**src/rtl/flu_qdr_ctrl.sv**
```systemverilog
// Ring-buffer controller for the FLU QDR adapter: assigns write addresses, schedules
// FIFO-ordered reads against output-FIFO credits, tracks occupancy and protocol errors.
module flu_qdr_ctrl #(
  parameter int unsigned ADDR_WIDTH  = 20,
  parameter int unsigned OUT_CREDITS = 64,
  parameter int unsigned CNT_WIDTH   = 8
) (
  input  logic                  QDR_CLK,
  input  logic                  QDR_RST,
  input  logic                  CAL_DONE,
  input  logic                  IN_VALID,
  output logic                  IN_READY,
  output logic                  QDR_WR_EN,
  output logic [ADDR_WIDTH-1:0] QDR_WR_ADDR,
  output logic                  QDR_RD_EN,
  output logic [ADDR_WIDTH-1:0] QDR_RD_ADDR,
  input  logic                  QDR_RD_VALID,
  input  logic                  OUT_TAKE,
  output logic [ADDR_WIDTH:0]   USED,
  output logic                  EMPTY,
  output logic                  FULL,
  output logic                  ERR
);

  localparam int unsigned PTR_WIDTH = ADDR_WIDTH + 1;
  localparam logic [CNT_WIDTH-1:0] CRED_MAX = CNT_WIDTH'(OUT_CREDITS);

  typedef enum logic {
    S_INIT,
    S_RUN
  } state_e;

  state_e                 state_q;
  logic                   cal_q;
  logic [PTR_WIDTH-1:0]   wptr_q, wptr_d;
  logic [PTR_WIDTH-1:0]   rptr_q, rptr_d;
  logic [CNT_WIDTH-1:0]   credits_q, credits_d;
  logic [CNT_WIDTH-1:0]   outst_q, outst_d;
  logic                   err_q, err_d;
  logic                   wr_en_q;
  logic [ADDR_WIDTH-1:0]  wr_addr_q;
  logic                   rd_en_q;
  logic [ADDR_WIDTH-1:0]  rd_addr_q;

  logic run_c, full_c, empty_c, accept_c, issue_c;
  logic take_ok_c, dec_ok_c;

  assign run_c   = (state_q == S_RUN);
  assign empty_c = (wptr_q == rptr_q);
  // Full: same slot, opposite lap.
  assign full_c  = (wptr_q[ADDR_WIDTH-1:0] == rptr_q[ADDR_WIDTH-1:0]) &&
                   (wptr_q[ADDR_WIDTH] != rptr_q[ADDR_WIDTH]);

  assign IN_READY = run_c & ~full_c;
  assign accept_c = IN_VALID & IN_READY;
  assign issue_c  = run_c & ~empty_c & (credits_q != '0);

  assign take_ok_c = OUT_TAKE & (credits_q != CRED_MAX);
  assign dec_ok_c  = QDR_RD_VALID & (outst_q != '0);

  always_comb begin
    wptr_d    = wptr_q;
    rptr_d    = rptr_q;
    credits_d = credits_q;
    outst_d   = outst_q;
    err_d     = err_q;

    if (accept_c) wptr_d = wptr_q + PTR_WIDTH'(1);
    if (issue_c)  rptr_d = rptr_q + PTR_WIDTH'(1);

    // Saturated returns are dropped and flagged.
    case ({take_ok_c, issue_c})
      2'b10:   credits_d = credits_q + CNT_WIDTH'(1);
      2'b01:   credits_d = credits_q - CNT_WIDTH'(1);
      default: credits_d = credits_q;
    endcase

    case ({rd_en_q, dec_ok_c})
      2'b10:   outst_d = outst_q + CNT_WIDTH'(1);
      2'b01:   outst_d = outst_q - CNT_WIDTH'(1);
      default: outst_d = outst_q;
    endcase

    if ((OUT_TAKE && (credits_q == CRED_MAX)) || (QDR_RD_VALID && (outst_q == '0)))
      err_d = 1'b1;
  end

  // Entry into RUN waits one registered CAL_DONE cycle; loss of CAL_DONE exits at once.
  always_ff @(posedge QDR_CLK or posedge QDR_RST) begin
    if (QDR_RST) begin
      state_q   <= S_INIT;
      cal_q     <= 1'b0;
      wptr_q    <= '0;
      rptr_q    <= '0;
      credits_q <= CRED_MAX;
      outst_q   <= '0;
      err_q     <= 1'b0;
      wr_en_q   <= 1'b0;
      wr_addr_q <= '0;
      rd_en_q   <= 1'b0;
      rd_addr_q <= '0;
    end else begin
      cal_q <= CAL_DONE;
      case (state_q)
        S_INIT:  if (cal_q && CAL_DONE) state_q <= S_RUN;
        S_RUN:   if (!CAL_DONE)         state_q <= S_INIT;
        default:                        state_q <= S_INIT;
      endcase

      wptr_q    <= wptr_d;
      rptr_q    <= rptr_d;
      credits_q <= credits_d;
      outst_q   <= outst_d;
      err_q     <= err_d;

      wr_en_q <= accept_c;
      if (accept_c) wr_addr_q <= wptr_q[ADDR_WIDTH-1:0];
      rd_en_q <= issue_c;
      if (issue_c)  rd_addr_q <= rptr_q[ADDR_WIDTH-1:0];
    end
  end

  assign QDR_WR_EN   = wr_en_q;
  assign QDR_WR_ADDR = wr_addr_q;
  assign QDR_RD_EN   = rd_en_q;
  assign QDR_RD_ADDR = rd_addr_q;
  assign USED        = wptr_q - rptr_q;
  assign EMPTY       = empty_c;
  assign FULL        = full_c;
  assign ERR         = err_q;

endmodule
```
**config.mk**
```make
export PLATFORM = asap7
export DESIGN_NAME = flu_qdr_ctrl
export DESIGN_NICKNAME = d
export VERILOG_FILES = /design/src/rtl/flu_qdr_ctrl.sv
export SDC_FILE = /design/constraint.sdc
export NUM_CORES = 1
export LEC_CHECK = 0
export ABC_AREA = 1
export BUFFER_PORTS_ARGS = -buffer_cell BUFx2_ASAP7_75t_R
export CORE_MARGIN = 1.2
export CORE_UTILIZATION = 25
export CORNER = TC
export CTS_BUF_LIST = BUFx2_ASAP7_75t_R
export DETAILED_ROUTE_END_ITERATION = 10
export GPL_ROUTABILITY_DRIVEN = 0
export PLACE_DENSITY = 0.46
export SLEW_MARGIN = 40
export SYNTH_ARGS = -nofsm -noshare
export SYNTH_HDL_FRONTEND = slang
export SYNTH_SLANG_ARGS = --single-unit
```
**constraint.sdc**
```tcl
# times in ps, capacitances in fF
create_clock -name QDR_CLK -period 530 [get_ports QDR_CLK]
set_input_delay 106 -clock QDR_CLK [delete_from_list [all_inputs] [get_ports QDR_CLK]]
set_output_delay 106 -clock QDR_CLK [all_outputs]
set_load 1 [all_outputs]
```
==> impl_table.tex, run 1 <==
\begin{tabular}{lr}
\hline
Metric & Value \\
\hline
\multicolumn{2}{l}{\textbf{STA}} \\
\quad Final setup margin & -0.247 ps \\
\quad Setup violators final & 1 \\
\quad Count of final hold-check violations & 0 \\
\quad Worst rel slew slack & 0.501 \\
\quad Worst Tran Pin Value & 160 ps \\
\quad Peak Freq & 1890 MHz \\
\quad Setup repair after global routing missed its margin & true \\
\quad Final period util & 1.00 \\
\quad Final clock skew & 9.74 ps \\
\quad Final slew viol count & 0 \\
\quad Shortest clock period the worst path allows after layout & 530 ps \\
\multicolumn{2}{l}{\textbf{CTS}} \\
\quad Number of buffers created by CTS & 9 \\
\quad Clk root buf & BUFx2\_ASAP7\_75t\_R \\
\quad CTS sink count & 103 \\
\quad Deepest level of the CTS H-tree & 3 \\
\quad Post-CTS clock slew at the launch and capture registers of the worst setup and hold paths & 52 ps \\
\quad TritonCTS clock tree & done \\
\quad Cts hold-fix bufs & 0 \\
\quad CTS Buffer Depth & 2 \\
\quad Later-pin clock latency in the skew report & 78 ps \\
\multicolumn{2}{l}{\textbf{Placement}} \\
\quad HPWL reported at the end of detailed placement & 1560 um \\
\quad Cells after DPL & 1,037 \\
\quad Dpl ws & 47.3 ps \\
\quad Count of buffers from port buffering & 72 \\
\multicolumn{2}{l}{\textbf{Detailed routing}} \\
\quad Detailed-route via count & 6,266 \\
\quad Total length of routed wires & 1970 um \\
\quad Count of TritonRoute iterations in the first routing pass & 4 \\
\quad Per-cell via count in the routed design & 5.83 \\
\quad Routed length per placed instance & 1.83 um \\
\quad Remaining antenna violation count after routing & 0 \\
\quad Detailed router's first-iteration violation count & 140 \\
\quad DRC violations left & 0 \\
\multicolumn{2}{l}{\textbf{GRT}} \\
\quad Maximum number of pins on one net before global-route repair & 50 \\
\quad First-pass GRT wire length & 3120 um \\
\quad Global Route Usage Sum & 0.0491 \\
\quad Via count of the first global-routing pass & 5,721 \\
\quad Total congestion overflow after global routing & 0 \\
\multicolumn{2}{l}{\textbf{Layout}} \\
\quad Area used by sequential logic in the layout & 39.0 um\^{}2 \\
\quad Inserted Diodes & 0 \\
\quad Layout filler cell count & 1,908 \\
\quad Layout Area Growth over Synthesis & 16.2\% \\
\quad Post-layout nets & 935 \\
\quad Area used by multi-input combinational logic & 53.6 um\^{}2 \\
\quad Commonest cells after routing, fill and taps aside & INVx1\_ASAP7\_75t\_R (114), NOR2x1\_ASAP7\_75t\_R (111), DFFASRHQNx1\_ASAP7\_75t\_R (103), TIEHIx1\_ASAP7\_75t\_R (103), BUFx2\_ASAP7\_75t\_R (75) \\
\quad Final Non-Filler Cells & 1,075 \\
\quad Commonest non-fill, non-tap cell in the layout & INVx1\_ASAP7\_75t\_R \\
\quad Share of layout cells above drive strength 1 & 0.297 \\
\multicolumn{2}{l}{\textbf{Logic synthesis}} \\
\quad Number of flip-flops and latches in the synthesized netlist & 103 \\
\quad Yosys top cell area share & 0.389 \\
\quad Share of synthesized flip-flops with an asynchronous set or reset & 1.00 \\
\quad Distinct cell type count after synthesis & 37 \\
\quad Biggest area contributors in the synthesized netlist & DFFASRHQNx1\_ASAP7\_75t\_R (39\%), XOR2x2\_ASAP7\_75t\_R (11\%), NOR2x1\_ASAP7\_75t\_R (9.9\%) \\
\quad Top cell type by total area after synthesis & DFFASRHQNx1\_ASAP7\_75t\_R \\
\quad Yosys warnings & 1 \\
\quad Gate count of the mapped netlist & 731 \\
\quad Sequential share of the synthesized area & 0.389 \\
\quad Syn Std Cell Area & 100 um\^{}2 \\
\quad Ys flop type & DFFASRHQNx1\_ASAP7\_75t\_R \\
\quad Mean area per synthesized cell & 0.137 um\^{}2 \\
\multicolumn{2}{l}{\textbf{Die}} \\
\quad Core Region & 394 um\^{}2 \\
\quad Horizontal die dimension & 22.4 um \\
\quad Initial Util & 0.255 \\
\quad IO Pins & 73 \\
\quad Number of rows created at floorplan & 73 \\
\quad Vertical die dimension & 22.4 um \\
\quad Die Area & 503 um\^{}2 \\
\multicolumn{2}{l}{\textbf{Worst setup path}} \\
\quad Maximum fanout along the worst path & 3 \\
\quad Worst Setup Path Type & register to primary output \\
\quad Crit. End Element & primary output \\
\quad Startpoint class of the critical path & register \\
\quad Worst path arrival time & 424 ps \\
\quad Endpoint required time on the critical path & 424 ps \\
\multicolumn{2}{l}{\textbf{Power and ir drop}} \\
\quad Leakage Power & 81.0 nW \\
\quad Worst supply voltage drop on vdd & 2.51 mV \\
\quad PD cells & 8980 mW/mm\^{}2 \\
\multicolumn{2}{l}{\textbf{Worst hold path}} \\
\quad Kind of path behind the tightest hold check & input port to register \\
\multicolumn{2}{l}{\textbf{Run status}} \\
\quad Status & finished with violations \\
\quad Failing checks & negative setup slack \\
\multicolumn{2}{l}{\textbf{Flow run}} \\
\quad Number of maximum-capacitance constraint violations & 0 \\
\hline
\end{tabular}
[metrics by stage]
| stage | hold slack [ps] | util | cell area, um^2 | setup TNS (ps) | power, mW |
|---|---|---|---|---|---|
| 2_1_floorplan | 67.8 | - | 105 | 0 | 0.762 |
| 3_3_place_gp | 69.7 | 0.287 | 113 | 0 | 0.887 |
| 3_5_place_dp | 70.1 | 0.287 | 113 | 0 | 0.886 |
| 4_1_cts | 18.0 | 0.294 | 116 | -36.4 | 1.04 |
| 5_1_grt | 13.3 | 0.296 | 117 | -127 | 1.10 |
| 6_report | 25.4 | 0.296 | 117 | -0.247 | 1.05 |
[cell families (layout without fill, tap and decap cells)]
group / Yosys count / in the layout / share of synthesized area
AO/OA/AOI/OAI: 132 / 132 / 0.137
XOR/XNOR: 98 / 98 / 0.157
adder cells (fa/ha/maj): 5 / 5 / 0.00945
buffers and inverters: 146 / 242 / 0.0770
flip-flops: 103 / 103 / 0.389
other: 1 / 103 / 0.000436
AND/OR/NAND/NOR: 246 / 246 / 0.230
[report_power, final]
group	total [mW]	internal [mW]	switching (mW)
Combinational	0.649	0.349	0.300
Clock	0.104	0.0238	0.0805
Sequential	0.293	0.240	0.0526
Total	1.05	0.613	0.433
[synthesized netlist by cell type, types with 2 or more instances]
master,n
INVx1_ASAP7_75t_R,118
NOR2x1_ASAP7_75t_R,113
DFFASRHQNx1_ASAP7_75t_R,103
XOR2x2_ASAP7_75t_R,71
AO21x1_ASAP7_75t_R,64
NAND2x1_ASAP7_75t_R,48
AOI21x1_ASAP7_75t_R,24
XNOR2x2_ASAP7_75t_R,23
AND3x1_ASAP7_75t_R,22
AND2x2_ASAP7_75t_R,19
OA21x2_ASAP7_75t_R,17
OAI21x1_ASAP7_75t_R,17
OR3x1_ASAP7_75t_R,16
BUFx2_ASAP7_75t_R,12
BUFx6f_ASAP7_75t_R,6
NAND2x2_ASAP7_75t_R,6
NOR2x2_ASAP7_75t_R,6
NAND3x1_ASAP7_75t_R,5
BUFx3_ASAP7_75t_R,4
FAx1_ASAP7_75t_R,4
INVx2_ASAP7_75t_R,4
NOR3x1_ASAP7_75t_R,4
AO221x1_ASAP7_75t_R,3
AND5x1_ASAP7_75t_R,2
AOI221x1_ASAP7_75t_R,2
AOI22x1_ASAP7_75t_R,2
BUFx4f_ASAP7_75t_R,2
OAI22x1_ASAP7_75t_R,2
OR4x1_ASAP7_75t_R,2
XNOR2x1_ASAP7_75t_R,2
XOR2x1_ASAP7_75t_R,2
[critical path, cell delays in order, from the launching register on]
cell and delay (ps):
DFFASRHQNx1_ASAP7_75t_R 75, INVx2_ASAP7_75t_R 18, NOR2x2_ASAP7_75t_R 14, FAx1_ASAP7_75t_R 32
AO21x1_ASAP7_75t_R 30, AOI21x1_ASAP7_75t_R 16, OR3x1_ASAP7_75t_R 36, AOI21x1_ASAP7_75t_R 21
OAI21x1_ASAP7_75t_R 20, NAND2x1_ASAP7_75t_R 21, AOI21x1_ASAP7_75t_R 13, XOR2x2_ASAP7_75t_R 34
BUFx3_ASAP7_75t_R 16
[flip-flops by register name (all words and copies together) (netlist names)]
register and count:
ERR 1, cal_q 1, wptr_q 21, credits_q 8, outst_q 8, QDR_RD_ADDR 20
rptr_q 21, QDR_WR_EN 1, run_c 1, QDR_RD_EN 1, QDR_WR_ADDR 20
[what timing repair did]
item                       CTS  global route
resized for setup           11             2
cloned                       0             0
setup endpoints to repair   10             8
pin swaps                   11            10
setup buffers               16             7
[cell type report]
class                      count  area share
timing repair buffer         105      0.0717
multi-input combinational    481       0.460
clock inverter                 5     0.00525
clock buffer                  10     0.00625
inverter                     122      0.0469
tap                          146      0.0365
sequential                   103       0.335
tie                          103      0.0386
[metal layers]
layer / wire length, um / global-route usage / vias up
M6: 0 / 0 / 0
M7: 0 / 0 / -
M4: 109 / 0.0163 / 47
M2: 914 / 0.121 / 3517
M5: 45 / 0.0130 / 0
M3: 902 / 0.0912 / 174
M1: - / - / 2528
[worst paths after layout]
path                                         from                     end  slack, ps  depth (start not counted)
min                                      CAL_DONE         cal_q$_DFF_PP0_         25                          1
min reg2reg                       cal_q$_DFF_PP0_         run_c$_DFF_PP0_         66                          2
max in group asynchronous                 QDR_RST   wptr_q[4]$_DFFE_PP0P_        379                          3
max                         wptr_q[0]$_DFFE_PP0P_                USED[20]       -0.2                         12
min in group asynchronous                 QDR_RST  outst_q[6]$_DFFE_PP0P_         30                          2
max reg2reg                outst_q[4]$_DFFE_PP0P_  outst_q[7]$_DFFE_PP0P_         50                         16
(Power assumes the default switching activity.)
==> inputs of run 2 (changes only) <==
Settings changed: GPL_TIMING_DRIVEN set to 0.
==> impl_table.tex, run 2 (synthesized netlist as in run 1, its figures left out) <==
\begin{tabular}{lr}
\hline
Metric & Value \\
\hline
\multicolumn{2}{l}{\textbf{Run status}} \\
\quad Status & complete, no violations \\
\multicolumn{2}{l}{\textbf{Power and ir drop}} \\
\quad Clock power share & 0.100 \\
\quad Sequential share of power & 0.264 \\
\quad Net switching power & 444 uW \\
\quad Switching power share of the total & 0.410 \\
\quad Power share of the combinational group & 0.635 \\
\quad PD cells & 9010 mW/mm\^{}2 \\
\quad Internal power contribution & 639 uW \\
\quad Total design power & 1.08 mW \\
\quad Leakage Power & 86.8 nW \\
\quad Worst supply voltage drop on vdd & 2.22 mV \\
\multicolumn{2}{l}{\textbf{GRT}} \\
\quad First-pass GRT wire length & 3190 um \\
\quad Total congestion overflow after global routing & 0 \\
\quad Global Route Usage Sum & 0.0501 \\
\quad Via count of the first global-routing pass & 5,930 \\
\quad Maximum number of pins on one net before global-route repair & 37 \\
\multicolumn{2}{l}{\textbf{Placement}} \\
\quad HPWL reported at the end of detailed placement & 1640 um \\
\quad Total cell area at the placement stage & 115 um\^{}2 \\
\quad Cells after DPL & 1,054 \\
\quad Count of buffers from port buffering & 72 \\
\multicolumn{2}{l}{\textbf{Worst setup path}} \\
\quad Slowest CP cell & DFFASRHQNx1\_ASAP7\_75t\_R \\
\quad Endpoint of the worst-slack reg-to-reg timing path & outst\_q[7]\$\_DFFE\_PP0P\_ \\
\quad Biggest cell delay along the critical path & 75 ps \\
\quad Critical path, cell by cell & INVx2, NOR2x2, FAx1, AO21x1, AOI21x1, OR3x1, AOI21x1, OAI21x1, NAND2x1, AOI21x1, XOR2x2, BUFx3 \\
\quad Worst path arrival time & 417 ps \\
\quad Startpoint class of the critical path & register \\
\quad Cell mode on critical path & AOI21x1\_ASAP7\_75t\_R \\
\quad Maximum fanout along the worst path & 2 \\
\quad Worst Setup Path Type & register to primary output \\
\quad Flop-to-flop setup slack & 26 ps \\
\quad Crit. End Element & primary output \\
\quad Logic depth of the worst register-to-register path & 17 \\
\quad R2R Path Start & outst\_q[5]\$\_DFFE\_PP0P\_ \\
\quad Endpoint required time on the critical path & 424 ps \\
\multicolumn{2}{l}{\textbf{Layout}} \\
\quad Layout Area Growth over Synthesis & 19.9\% \\
\quad Commonest non-fill, non-tap cell in the layout & INVx1\_ASAP7\_75t\_R \\
\quad Post-layout nets & 963 \\
\quad Post-layout instance area & 120 um\^{}2 \\
\quad Commonest cells after routing, fill and taps aside & INVx1\_ASAP7\_75t\_R (112), NOR2x1\_ASAP7\_75t\_R (110), DFFASRHQNx1\_ASAP7\_75t\_R (103), TIEHIx1\_ASAP7\_75t\_R (103), BUFx2\_ASAP7\_75t\_R (86) \\
\quad Final Non-Filler Cells & 1,103 \\
\quad Inserted Diodes & 0 \\
\quad Share of layout cells above drive strength 1 & 0.322 \\
\quad Layout filler cell count & 1,959 \\
\quad Top flop regs & rptr\_q: 21 flops, wptr\_q: 21 flops \\
\multicolumn{2}{l}{\textbf{CTS}} \\
\quad Deepest level of the CTS H-tree & 3 \\
\quad CTS sink count & 103 \\
\quad Number of buffers created by CTS & 9 \\
\quad Post-CTS clock slew at the launch and capture registers of the worst setup and hold paths & 55 ps \\
\quad TritonCTS clock tree & done \\
\quad Later-pin clock latency in the skew report & 77 ps \\
\quad CTS Buffer Depth & 2 \\
\quad Clk root buf & BUFx2\_ASAP7\_75t\_R \\
\multicolumn{2}{l}{\textbf{STA}} \\
\quad Setup repair after global routing missed its margin & true \\
\quad Setup violators final & 0 \\
\quad Shortest clock period the worst path allows after layout & 523 ps \\
\quad Peak Freq & 1910 MHz \\
\quad Final clock skew & 10.2 ps \\
\quad Final slew viol count & 0 \\
\quad Worst rel slew slack & 0.746 \\
\quad Final period util & 0.988 \\
\quad Count of final hold-check violations & 0 \\
\quad Worst Tran Pin Value & 81.4 ps \\
\multicolumn{2}{l}{\textbf{Die}} \\
\quad Core Region & 394 um\^{}2 \\
\quad Initial Util & 0.255 \\
\quad Die Area & 503 um\^{}2 \\
\quad Horizontal die dimension & 22.4 um \\
\quad Number of rows created at floorplan & 73 \\
\quad IO Pins & 73 \\
\quad Vertical die dimension & 22.4 um \\
\multicolumn{2}{l}{\textbf{Detailed routing}} \\
\quad Per-cell via count in the routed design & 5.77 \\
\quad DRC violations left & 0 \\
\quad Detailed-route via count & 6,367 \\
\quad Count of TritonRoute iterations in the first routing pass & 4 \\
\quad Total length of routed wires & 2020 um \\
\quad Remaining antenna violation count after routing & 0 \\
\quad Detailed router's first-iteration violation count & 130 \\
\quad Routed length per placed instance & 1.83 um \\
\multicolumn{2}{l}{\textbf{Worst hold path}} \\
\quad Kind of path behind the tightest hold check & input port to asynchronous set/reset pin \\
\multicolumn{2}{l}{\textbf{Flow run}} \\
\quad Number of maximum-capacitance constraint violations & 0 \\
\hline
\end{tabular}
==> run 2: cell types whose count changed in the layout (fill, tap and decap cells not counted), sizes merged <==
cell,delta
BUF,+28
==> run 2: cell type report <==
| cell class | count | area [um^2] | share of cell area |
|---|---|---|---|
| sequential | 103 | 39.0 | 0.325 |
| inverter | 122 | 5.53 | 0.0460 |
| tie | 103 | 4.51 | 0.0375 |
| multi-input combinational | 481 | 53.7 | 0.447 |
| clock inverter | 5 | 0.744 | 0.00618 |
| timing repair buffer | 109 | 9.29 | 0.0772 |
| clock buffer | 10 | 0.729 | 0.00606 |
| buffer | 24 | 2.41 | 0.0200 |
| tap | 146 | 4.26 | 0.0354 |
==> run 2: how the worst max path moves through the flow <==
| stage | from | endpoint | slack [ps] | cells after the start |
|---|---|---|---|---|
| 6_report | wptr_q[0]$_DFFE_PP0P_ | USED[20] | 7 | 12 |
| 5_1_grt | wptr_q[0]$_DFFE_PP0P_ | USED[20] | -21 | 12 |
| 3_5_place_dp | outst_q[5]$_DFFE_PP0P_ | outst_q[7]$_DFFE_PP0P_ | 5 | 17 |
| 4_1_cts | wptr_q[0]$_DFFE_PP0P_ | USED[20] | -11 | 12 |
| 2_1_floorplan | QDR_RST | credits_q[6]$_DFFE_PP1P_ | 31 | 1 |
| 3_3_place_gp | QDR_RST | credits_q[6]$_DFFE_PP1P_ | -103 | 2 |
==> run 2: critical path, delay by kind of cell (launching register included) <==
| family | cells | cell delay (ps) |
|---|---|---|
| AOI/OAI and AO/OA | 5 | 94 |
| xor gates and xnor gates | 1 | 34 |
| adders and majority gates | 1 | 31 |
| buffers and inverters | 2 | 35 |
| DFF | 1 | 75 |
| and+or+nand+nor | 3 | 69 |
==> run 2: layer usage <==
metal  track usage  wire length, um
M7               0                0
M6               0                0
M5          0.0104               37
M4          0.0157              106
M3           0.100              986
M2           0.117              889
==> run 2: what timing repair did <==
item | 4_1_cts | 5_1_grt
resized for setup | 12 | 8
pin swaps | 15 | 21
gates cloned | 0 | 0
hold buffers | 0 | 0
setup endpoints to repair | 11 | 9
setup buffers | 23 | 12
==> run 2: power by group through the flow <==
stage          clock (mW)  combinational (mW)  sequential, mW
2_1_floorplan           0               0.470           0.292
3_3_place_gp            0               0.590           0.299
3_5_place_dp            0               0.593           0.299
4_1_cts             0.114               0.666           0.287
5_1_grt             0.121               0.728           0.291
6_report            0.109               0.688           0.286
==> run 2: stage by stage <==
stage | setup TNS, ps | setup WS [ps] | util | hold slack (ps)
finish | 0 | 6.54 | 0.305 | 22.2
CTS | -15.4 | -11.4 | 0.302 | 15.7
global placement | -103 | -103 | 0.290 | 69.7
floorplan | 0 | 31.3 | - | 67.8
detailed placement | 0 | 5.31 | 0.293 | 70.0
global route | -56.3 | -21.4 | 0.305 | 10.5
